`config.mk`:
```
export PLATFORM = asap7
export DESIGN_NAME = alu_issue_ctrl
export DESIGN_NICKNAME = d
export VERILOG_FILES = /design/src/rtl/alu_pkg.sv /design/src/rtl/alu_issue_ctrl.sv
export SDC_FILE = /design/constraint.sdc
export NUM_CORES = 1
export LEC_CHECK = 0
export BUFFER_PORTS_ARGS = -buffer_cell BUFx2_ASAP7_75t_R
export CAP_MARGIN = 0
export CORE_ASPECT_RATIO = 0.8
export CORE_MARGIN = 1
export CORE_UTILIZATION = 57
export CORNER = TC
export CTS_BUF_LIST = BUFx8_ASAP7_75t_R
export DETAILED_ROUTE_END_ITERATION = 12
export GPL_TIMING_DRIVEN = 0
export MAX_ROUTING_LAYER = M5
export PLACE_DENSITY = 0.95
export SLEW_MARGIN = 20
export SYNTH_ARGS = -nofsm -noshare
export SYNTH_HDL_FRONTEND = slang
export SYNTH_SLANG_ARGS = --single-unit
```
`constraint.sdc`:
```
# times in ps, capacitances in fF
create_clock -name clk -period 370 [get_ports clk]
set_input_delay 0 -clock clk [delete_from_list [all_inputs] [get_ports clk]]
set_output_delay 0 -clock clk [all_outputs]
set_load 2 [all_outputs]
```
`src/rtl/alu_pkg.sv`:
```
// Shared definitions for the 7-bit NOR/ROR ALU and its issue controller.
package alu_pkg;

  localparam int unsigned DATA_W = 7;

  localparam logic OP_NOR = 1'b0;
  localparam logic OP_ROR = 1'b1;

  typedef enum logic [1:0] {
    IDLE,
    ISSUE,
    HOLD
  } state_e;

endpackage

```
`src/rtl/alu_issue_ctrl.sv`:
```
// Issue front-end for the NOR/ROR ALU: registers operands, captures the result
// and flags, and delivers them downstream with backpressure and a delivery count.
module alu_issue_ctrl
  import alu_pkg::*;
#(
  parameter int unsigned CNT_W = 8
) (
  input  logic              clk,
  input  logic              rst_n,
  input  logic              in_valid,
  output logic              in_ready,
  input  logic [DATA_W-1:0] in_a,
  input  logic [DATA_W-1:0] in_b,
  input  logic              in_op,
  input  logic              in_chain,
  output logic [DATA_W-1:0] alu_a,
  output logic [DATA_W-1:0] alu_b,
  output logic              alu_op,
  input  logic [DATA_W-1:0] alu_result,
  input  logic              alu_cf,
  input  logic              alu_sf,
  input  logic              alu_zf,
  output logic              out_valid,
  input  logic              out_ready,
  output logic [DATA_W-1:0] out_result,
  output logic              out_cf,
  output logic              out_sf,
  output logic              out_zf,
  output logic [CNT_W-1:0]  op_count,
  input  logic              clr_count
);

  state_e            state_q;
  logic [DATA_W-1:0] last_result_q;
  logic              last_valid_q;
  logic              out_xfer;

  assign in_ready = (state_q == IDLE);
  assign out_xfer = out_valid & out_ready;

  always_ff @(posedge clk or negedge rst_n) begin
    if (!rst_n) begin
      state_q       <= IDLE;
      alu_a         <= '0;
      alu_b         <= '0;
      alu_op        <= 1'b0;
      out_valid     <= 1'b0;
      out_result    <= '0;
      out_cf        <= 1'b0;
      out_sf        <= 1'b0;
      out_zf        <= 1'b0;
      last_result_q <= '0;
      last_valid_q  <= 1'b0;
    end else begin
      unique case (state_q)
        IDLE: begin
          if (in_valid) begin
            alu_a   <= (in_chain && last_valid_q) ? last_result_q : in_a;
            alu_b   <= in_b;
            alu_op  <= in_op;
            state_q <= ISSUE;
          end
        end
        ISSUE: begin
          // ALU output has had a full cycle to settle from the operand registers.
          out_result    <= alu_result;
          out_cf        <= alu_cf;
          out_sf        <= alu_sf;
          out_zf        <= alu_zf;
          last_result_q <= alu_result;
          last_valid_q  <= 1'b1;
          out_valid     <= 1'b1;
          state_q       <= HOLD;
        end
        HOLD: begin
          if (out_xfer) begin
            out_valid <= 1'b0;
            state_q   <= IDLE;
          end
        end
        default: state_q <= IDLE;
      endcase
    end
  end

  always_ff @(posedge clk or negedge rst_n) begin
    if (!rst_n) begin
      op_count <= '0;
    end else if (clr_count) begin
      op_count <= '0;
    end else if (out_xfer && (op_count != {CNT_W{1'b1}})) begin
      op_count <= op_count + 1'b1;
    end
  end

endmodule

```
==> results of run 1 <==
==> metal layers <==
layer	track usage	wire length (um)	part of all wire	vias up
M7	-	0	0	-
M6	-	0	0	0
M5	0.0298	25	0.045	0
M4	0.0381	74	0.13	35
M3	0.185	267	0.48	174
M2	0.200	188	0.34	1125
M1	-	-	-	853
==> cell families after synthesis <==
kind of cell           after synthesis
buffers and inverters               54
DFF                                 37
and+or+nand+nor                     48
other                                1
AOI/OAI and AO/OA                   46
==> state kept, by name, summed over array words and instances (netlist names) <==
name           cells
alu_a              7
alu_b              7
alu_op             1
last_result_q      7
last_valid_q       1
op_count           8
out_cf             1
out_sf             1
out_valid          1
out_zf             1
state_q            2
==> path summary, 6_finish.rpt <==
path | start | end | slack (ps) | cells after the start
setup / recovery | op_count[1]$_DFFE_PN0P_ | op_count[7]$_DFFE_PN0P_ | 100 | 5
hold / removal | alu_result[4] | last_result_q[4]$_DFFE_PN0P_ | 3 | 4
setup reg to reg | op_count[1]$_DFFE_PN0P_ | op_count[7]$_DFFE_PN0P_ | 100 | 5
hold reg to reg | alu_a[3]$_DFFE_PN0P_ | alu_a[3]$_DFFE_PN0P_ | 57 | 1
max in group asynchronous | rst_n | state_q[0]$_DFFE_PN0P_ | 278 | 5
min in group asynchronous | rst_n | last_result_q[6]$_DFFE_PN0P_ | 5 | 4
==> report_power, final <==
| part | switching, mW | leakage, nW | internal, mW |
|---|---|---|---|
| logic | 0.121 | 18.6 | 0.116 |
| registers | 0.0278 | 6.21 | 0.171 |
| clock network | 0.0378 | 1.27 | 0.0474 |
| total | 0.187 | 26.0 | 0.334 |
==> metrics by stage <==
step                power (mW)  cells
global placement         0.418    331
detailed placement       0.423    331
finish                   0.521    378
CTS                      0.521    378
floorplan                0.349    222
global route             0.540    378
==> layout make-up <==
| class | count | area (um2) | share of cell area |
|---|---|---|---|
| plain buffers | 5 | 0.452 | 0.0121 |
| clock buffers | 5 | 0.875 | 0.0233 |
| clock inverters | 3 | 0.131 | 0.00350 |
| inverters | 49 | 2.17 | 0.0580 |
| multi-input cells | 94 | 9.33 | 0.249 |
| flip-flops and latches | 37 | 14.0 | 0.374 |
| well taps | 44 | 1.28 | 0.0342 |
| tie cells | 37 | 1.62 | 0.0432 |
| repair buffers | 104 | 7.58 | 0.202 |
==> synthesized netlist by cell type, types with 2 or more instances <==
master       number  area, um2
INVx1            47       2.06
OR4x1             2      0.204
OR3x1            10      0.875
OA211x2           9       1.05
AND2x2           11      0.962
INVx2             2      0.117
BUFx2             3      0.219
DFFASRHQNx1      37       14.0
OA21x2            2      0.204
AND3x1           13       1.14
OAI21x1           2      0.233
AOI21x1           8      0.933
AO21x1           23       2.01
NOR2x1            2      0.175
==> worst max-delay path: stages, from the launching register on <==
cell and delay (ps):
DFFASRHQNx1 79, OR3x1 45, OR4x1 47, OR4x1 46
AOI21x1 15, BUFx2 21
==> run_results.csv, run 1 <==
group,metric,value,unit
worst_setup_path,crit_type,"register to register",
grt,grt_pass1_vias,2046,
synth,yosys.area_share.simple,0.176,
floorplan,die_y,8.04,um
timing,max_freq,3710,MHz
grt,grt_pass1_wl,911,um
clock_tree,cts.sinks,37,
clock_tree,clock_tree.root_cell,"BUFx8",
pwr,power.density,13900,nW/um2
synth,synth-compound-area-share,0.183,
detailed_routing,dr_total_vias,2187,
clock_tree,htreeDepth,2,
clock_tree,clk_pin_slew,15,ps
worst_setup_path,cp.arrival,301,ps
detailed_routing,drt-initial-drc-count,16,
finish,fin_nets,364,
finish,final_cell_mix,"BUFx2 (107), INVx1 (50), DFFASRHQNx1 (37), TIEHIx1 (37), AO21x1 (23)",
clock_tree,cts_tree,"done",
clock_tree,postCtsSetupBuffers,0,
timing,min_period,270,ps
detailed_routing,drtAntennaViolNets,0,
clock_tree,clkLatencyLatePin,47,ps
clock_tree,ctsResizeCount,0,
detailed_routing,routed_wirelength,555,um
synth,synth_comb_area_leader,"compound AO/OA/AOI/OAI gates",
synth,seq_area_frac_synth,0.539,
timing,worst_hold_slack,3.18,ps
finish,finish.utilization,0.840,
worst_setup_path,startpoint_type,"register",
clock_tree,postCtsHoldBufs,39,
pwr,leakage,26.0,nW
synth,ys.flop_type,"DFFASRHQNx1",
finish,final_cell_area,37.5,um2
synth,yosysWarnings,1,
place,place_area,33.6,um2
timing,hold_viol,0,
synth,syn_area,26.0,um2
outcome,outcome,"completed",
timing,slew_headroom,0.664,
timing,setup_slack,100,ps
detailed_routing,drt_first_pass_iters,2,
grt,grt_max_degree,26,
floorplan,dieArea,76.8,um2
synth,synth_xor_area_frac,0,
detailed_routing,drc,0,
worst_setup_path,end_kind,"register",
synth,yosysUniqueCellTypes,29,
clock_tree,numCtsBuffers,5,
synth,async_flop_share,1.00,
floorplan,start_util,0.584,
pwr,vdd_ir_drop_max,0.00540,V
worst_setup_path,worst-path-max-fanout,5,
finish,diodes,0,
hold_path,hp-class,"input port to register",
grt,grt_overflow,0,
synth,syn-instance-count,186,
timing,rsz0062_at_grt,"no",
floorplan,core_area,44.6,um2
place,pre_cts_ws,120,ps
timing,worst_slew_pin_slew,107,ps
synth,ys_ff_latch,37,
place,portBuffers,65,
finish,fillers,203,
timing,fin_crit_sh,0.729,
detailed_routing,viasPerCell,5.79,
timing,fin_skew,2.45,ps
clock_tree,clock_path_buffers,2,
run,cap_violations,0,
detailed_routing,wire_per_inst,1.47,um
floorplan,num_rows,22,
timing,setup_viol,0,
finish,final_common_cell,"BUFx2",
timing,tns,0,ps
timing,drv_slew,0,
floorplan,dieWidth,9.55,um
place,gp_congestion,0.563,
finish,drive_above_1_share,0.428,
grt,grt_use_total,0.120,
place,dp_hpwl,396,um
worst_setup_path,required,401,ps
floorplan,ios,66,
finish,area_growth,44.0,%
synth,synth_area_per_cell,0.140,um2
synth,synthAdderAreaFrac,0,
(Power assumes the default switching activity.)
==> inputs of run 2 (changes only) <==
CORE_UTILIZATION = 48   (was 57)
PLACE_DENSITY = 0.88   (was 0.95)
clock period = 240 ps   (was 370 ps; I/O delays follow)
==> run 2 against run 1 <==
- total power up 54%
- highest routed layer unchanged
- first-iteration DRC count increased by 13%
- setup slack worse by 100 ps
==> run_results.csv, run 2 (synthesized netlist as in run 1, its figures left out) <==
group,metric,value,unit
detailed_routing,drt-initial-drc-count,18,
grt,grt_pass1_wl,923,um
timing,fin_skew,1.80,ps
timing,rsz0062_at_grt,"yes",
finish,final_common_cell,"BUFx2",
floorplan,die_y,8.59,um
pwr,vdd_ir_drop_max,0.00511,V
detailed_routing,drc,0,
finish,area_growth,44.8,%
floorplan,dieArea,87.9,um2
floorplan,start_util,0.493,
worst_setup_path,cp_slowest_stage_delay,61,ps
clock_tree,clk_pin_slew,15,ps
worst_setup_path,end_kind,"register",
clock_tree,htreeDepth,2,
place,place_inst,335,
outcome,outcome,"completed",
timing,min_period,239,ps
finish,diodes,0,
timing,drv_slew,0,
place,portBuffers,65,
place,gp_congestion,0.555,
floorplan,ios,66,
pwr,power.density,21300,nW/um2
place,dp_hpwl,397,um
grt,grt_pass1_vias,2113,
worst_setup_path,crit_type,"register to register",
timing,slew_headroom,0.693,
worst_setup_path,worst-path-max-fanout,3,
detailed_routing,drt_first_pass_iters,4,
finish,drive_above_1_share,0.438,
floorplan,dieWidth,10.2,um
clock_tree,numCtsBuffers,5,
worst_setup_path,required,269,ps
worst_setup_path,cp.arrival,268,ps
clock_tree,cts_tree,"done",
worst_setup_path,startpoint_type,"register",
pwr,power,0.801,mW
worst_setup_path,crit_chain,"BUFx6f -> OR3x1 -> OR4x1 -> OR4x1 -> AOI21x1",
clock_tree,clock_path_buffers,2,
clock_tree,clkLatencyLatePin,47,ps
clock_tree,clock_tree.root_cell,"BUFx8",
finish,layoutNonFillerInstCount,381,
finish,largest_reg_flops,8,
pwr,leakage,26.5,nW
floorplan,core_area,52.8,um2
timing,tns,0,ps
finish,fillers,275,
detailed_routing,dr_total_vias,2163,
worst_setup_path,crit_top_cell,"OR4x1",
timing,worst_hold_slack,3.54,ps
grt,grt_overflow,0,
hold_path,hp-class,"input port to register",
timing,max_freq,4180,MHz
run,cap_violations,0,
grt,grt_use_total,0.105,
timing,fin_crit_sh,0.997,
clock_tree,cts.sinks,37,
worst_setup_path,cpMaxStageDelayCell,"DFFASRHQNx1",
floorplan,num_rows,24,
timing,worst_slew_pin_slew,98.3,ps
detailed_routing,drtAntennaViolNets,0,
detailed_routing,routed_wirelength,552,um
finish,final_cell_mix,"BUFx2 (102), INVx1 (47), DFFASRHQNx1 (37), TIEHIx1 (37), AO21x1 (23)",
timing,setup_viol,0,
detailed_routing,viasPerCell,5.68,
detailed_routing,wire_per_inst,1.45,um
finish,finish.utilization,0.713,
finish,top_register,"op_count",
timing,hold_viol,0,
finish,fin_nets,364,
grt,grt_max_degree,24,
[run 2: cell count changes in the layout (fill, tap and decap cells not counted)]
cell and delta:
BUFx2 -5, INVx3 +1, AND4x2 +1, BUFx3 +5
AND4x1 -1, INVx2 +1, INVx1 -3
[run 2: critical path: cells and delay by family (launching register included)]
family | cells | cell delay (ps)
buffers and inverters | 1 | 22
AOI/OAI and AO/OA | 1 | 14
DFF | 1 | 61
and+or+nand+nor | 3 | 123
[run 2: metrics by stage]
stage / setup slack, ps / area, um2
global placement: -8.20 / 33.7
finish: 0.763 / 37.7
CTS: 0.245 / 37.7
detailed placement: -10.1 / 33.7
global route: -1.45 / 37.7
floorplan: 1.66 / 27.6
[run 2: final cells by class]
type	instances	area [um2]	area share
Buffer	5	0.452	0.0120
Inverter	49	2.17	0.0577
Tap cell	48	1.40	0.0372
Clock buffer	5	0.875	0.0232
Sequential cell	37	14.0	0.372
Tie cell	37	1.62	0.0430
Multi-Input combinational cell	94	9.35	0.248
Timing Repair Buffer	104	7.65	0.203
Clock inverter	2	0.131	0.00348
[run 2: final timing paths]
path	startpoint	end	slack (ps)	cells after the start
setup / recovery	op_count[0]$_DFFE_PN0P_	op_count[7]$_DFFE_PN0P_	0.8	5
hold / removal	alu_result[0]	last_result_q[0]$_DFFE_PN0P_	4	4
setup reg to reg	op_count[0]$_DFFE_PN0P_	op_count[7]$_DFFE_PN0P_	0.8	5
hold reg to reg	alu_a[2]$_DFFE_PN0P_	alu_a[2]$_DFFE_PN0P_	57	1
max in group asynchronous	rst_n	alu_a[4]$_DFFE_PN0P_	149	5
min in group asynchronous	rst_n	out_valid$_DFFE_PN0P_	4	4
[run 2: timing repair]
item / CTS / global route
pin swaps: 3 / 2
setup buffers: 5 / 0
hold buffers: 34 / 0
resized for setup: 0 / 1
endpoints found under the hold margin: 69 / 0
setup endpoints to repair: 2 / 4
[run 2: routing by layer]
metal / vias up / wire, um / GRT usage
M1: 852 / - / -
M3: 139 / 258 / 0.155
M5: 0 / 28 / 0.0318
M7: - / 0 / -
M4: 39 / 60 / 0.0349
M6: 0 / 0 / -
M2: 1133 / 205 / 0.176
[run 2: power by group]
part	internal, mW	switching (mW)	total [mW]
Clock	0.0736	0.0612	0.135
Sequential	0.263	0.0390	0.302
Combinational	0.177	0.187	0.364
Total	0.514	0.288	0.801
==> inputs of run 3 (changes only) <==
==> constraint.sdc (replaced) <==
# times in ps, capacitances in fF
create_clock -name clk -period 240 [get_ports clk]
set_input_delay 12 -clock clk [delete_from_list [all_inputs] [get_ports clk]]
set_output_delay 12 -clock clk [all_outputs]
set_load 2 [all_outputs]
==> run 3 against run 2 <==
- clock skew increased by 0.13 ps
- global-route usage is 0.56 points lower
- critical path depth unchanged
- sequential share of layout area rose by 1.6 points
- critical endpoint unchanged
- largest cell class unchanged
- highest routed layer unchanged
==> run_results.csv, run 3 (synthesized netlist as in run 1, its figures left out) <==
group,metric,value,unit
outcome,outcome,"completed",
timing,min_period,239,ps
detailed_routing,m3_length,240,um
worst_setup_path,cpMaxStageDelayCell,"DFFASRHQNx1",
clock_tree,cts_tree,"done",
place,dp_hpwl,397,um
detailed_routing,dr_total_vias,2053,
hold_path,hp-class,"input port to register",
worst_setup_path,crit_family,"simple AND/OR/NAND/NOR gates",
floorplan,start_util,0.493,
grt,grt_pass1_wl,874,um
place,portBuffers,65,
finish,largest_reg_flops,8,
finish,fin_nets,343,
timing,drv_slew,0,
floorplan,dieArea,87.9,um2
detailed_routing,drt-initial-drc-count,16,
grt,grt_max_degree,38,
finish,drive_above_1_share,0.401,
place,place_area,33.7,um2
finish,area_growth,38.9,%
grt,grt_pass1_vias,2016,
detailed_routing,drt_first_pass_iters,4,
clock_tree,clock_path_buffers,2,
timing,max_freq,4190,MHz
finish,final_cell_mix,"BUFx2 (81), INVx1 (47), DFFASRHQNx1 (37), TIEHIx1 (37), AO21x1 (23)",
pwr,power.density,21900,nW/um2
worst_setup_path,end_kind,"register",
floorplan,core_area,52.8,um2
floorplan,dieWidth,10.2,um
worst_setup_path,worst-path-max-fanout,3,
place,gp_congestion,0.555,
finish,top_register,"op_count",
detailed_routing,drt-m2-wl,191,um
timing,slew_headroom,0.489,
timing,fin_crit_sh,0.994,
worst_setup_path,worst-path-buf-inv,1,
worst_setup_path,crit_chain,"BUFx6f -> OR3x1 -> OR4x1 -> OR4x1 -> AOI21x1",
place,pre_cts_ws,-10.1,ps
finish,fillers,299,
finish,final_cell_area,36.1,um2
finish,multi_input_area,9.35,um2
pwr,vdd_ir_drop_max,0.00512,V
timing,setup_viol,0,
worst_setup_path,cp.arrival,268,ps
detailed_routing,wire_per_inst,1.45,um
detailed_routing,routed_wirelength,523,um
detailed_routing,wl_m4,65,um
finish,seq_area,14.0,um2
detailed_routing,viasPerCell,5.70,
grt,grt_use_total,0.0995,
worst_setup_path,crit_top_cell,"OR4x1",
finish,final_common_cell,"BUFx2",
worst_setup_path,cp_slowest_stage_delay,60,ps
detailed_routing,drtAntennaViolNets,0,
timing,hold_viol,0,
clock_tree,cts.sinks,37,
run,cap_violations,0,
timing,setup_slack,1.36,ps
clock_tree,numCtsBuffers,5,
detailed_routing,drc,0,
worst_setup_path,crit_type,"register to register",
floorplan,num_rows,24,
floorplan,die_y,8.59,um
grt,grt_overflow,0,
clock_tree,clk_pin_slew,15,ps
worst_setup_path,startpoint_type,"register",
clock_tree,clock_tree.root_cell,"BUFx8",
floorplan,ios,66,
timing,rsz0062_at_grt,"yes",
worst_setup_path,required,269,ps
pwr,leakage,25.1,nW
clock_tree,htreeDepth,2,
finish,diodes,0,
clock_tree,clkLatencyLatePin,47,ps
timing,worst_slew_pin_slew,164,ps
timing,fin_skew,1.93,ps
run 3: power by group:
| part | leakage (nW) | switching, mW | internal (mW) |
|---|---|---|---|
| registers | 6.21 | 0.0386 | 0.263 |
| logic | 17.5 | 0.184 | 0.171 |
| clock network | 1.32 | 0.0609 | 0.0736 |
run 3: metrics by stage:
stage | setup TNS [ps] | hold slack, ps | power, mW | utilization | cells
after floorplan | 0 | -9.16 | 0.539 | - | 222
after global placement | -14.7 | 28.2 | 0.646 | 0.639 | 335
after detailed placement | -19.3 | 29.3 | 0.651 | 0.639 | 335
after CTS | 0 | 0.713 | 0.796 | 0.684 | 360
after global routing | -1.44 | 0.920 | 0.822 | 0.684 | 360
final | 0 | 0.946 | 0.791 | 0.684 | 360
run 3: worst paths after layout:
| kind | startpoint | to | slack (ps) | cells past startpoint |
|---|---|---|---|---|
| max | op_count[0]$_DFFE_PN0P_ | op_count[7]$_DFFE_PN0P_ | 1 | 5 |
| min | in_valid | alu_b[1]$_DFFE_PN0P_ | 0.9 | 3 |
| max reg2reg | op_count[0]$_DFFE_PN0P_ | op_count[7]$_DFFE_PN0P_ | 1 | 5 |
| min reg2reg | alu_a[2]$_DFFE_PN0P_ | alu_a[2]$_DFFE_PN0P_ | 57 | 1 |
| max in group asynchronous | rst_n | alu_a[4]$_DFFE_PN0P_ | 197 | 2 |
| min in group asynchronous | rst_n | out_zf$_DFFE_PN0P_ | 6 | 2 |
run 3: cell type report:
| type | count | share of cell area |
|---|---|---|
| Buffer | 5 | 0.0125 |
| Multi-Input combinational cell | 94 | 0.259 |
| Sequential cell | 37 | 0.388 |
| Inverter | 49 | 0.0601 |
| Clock buffer | 5 | 0.0242 |
| Tap cell | 48 | 0.0387 |
| Tie cell | 37 | 0.0448 |
| Timing Repair Buffer | 83 | 0.169 |
| Clock inverter | 2 | 0.00363 |
run 3: layer usage:
metal | share of wire | GRT usage | vias up
M2 | 0.37 | 0.168 | 1071
M4 | 0.12 | 0.0340 | 37
M1 | - | - | 810
M7 | 0 | - | -
M3 | 0.46 | 0.144 | 135
M5 | 0.050 | 0.0314 | 0
M6 | 0 | - | 0
run 3: repair_timing:
action | 4_1_cts | 5_1_grt
pin swaps | 3 | 2
setup buffers | 5 | 0
gates resized for setup | 0 | 1
hold endpoints to repair | 49 | 0
setup endpoints to repair | 2 | 4
hold buffers | 13 | 0
run 3: worst min-delay path, stage by stage:
cell     delay (ps)
BUFx2            15
NAND2x2          12
AO21x1           21
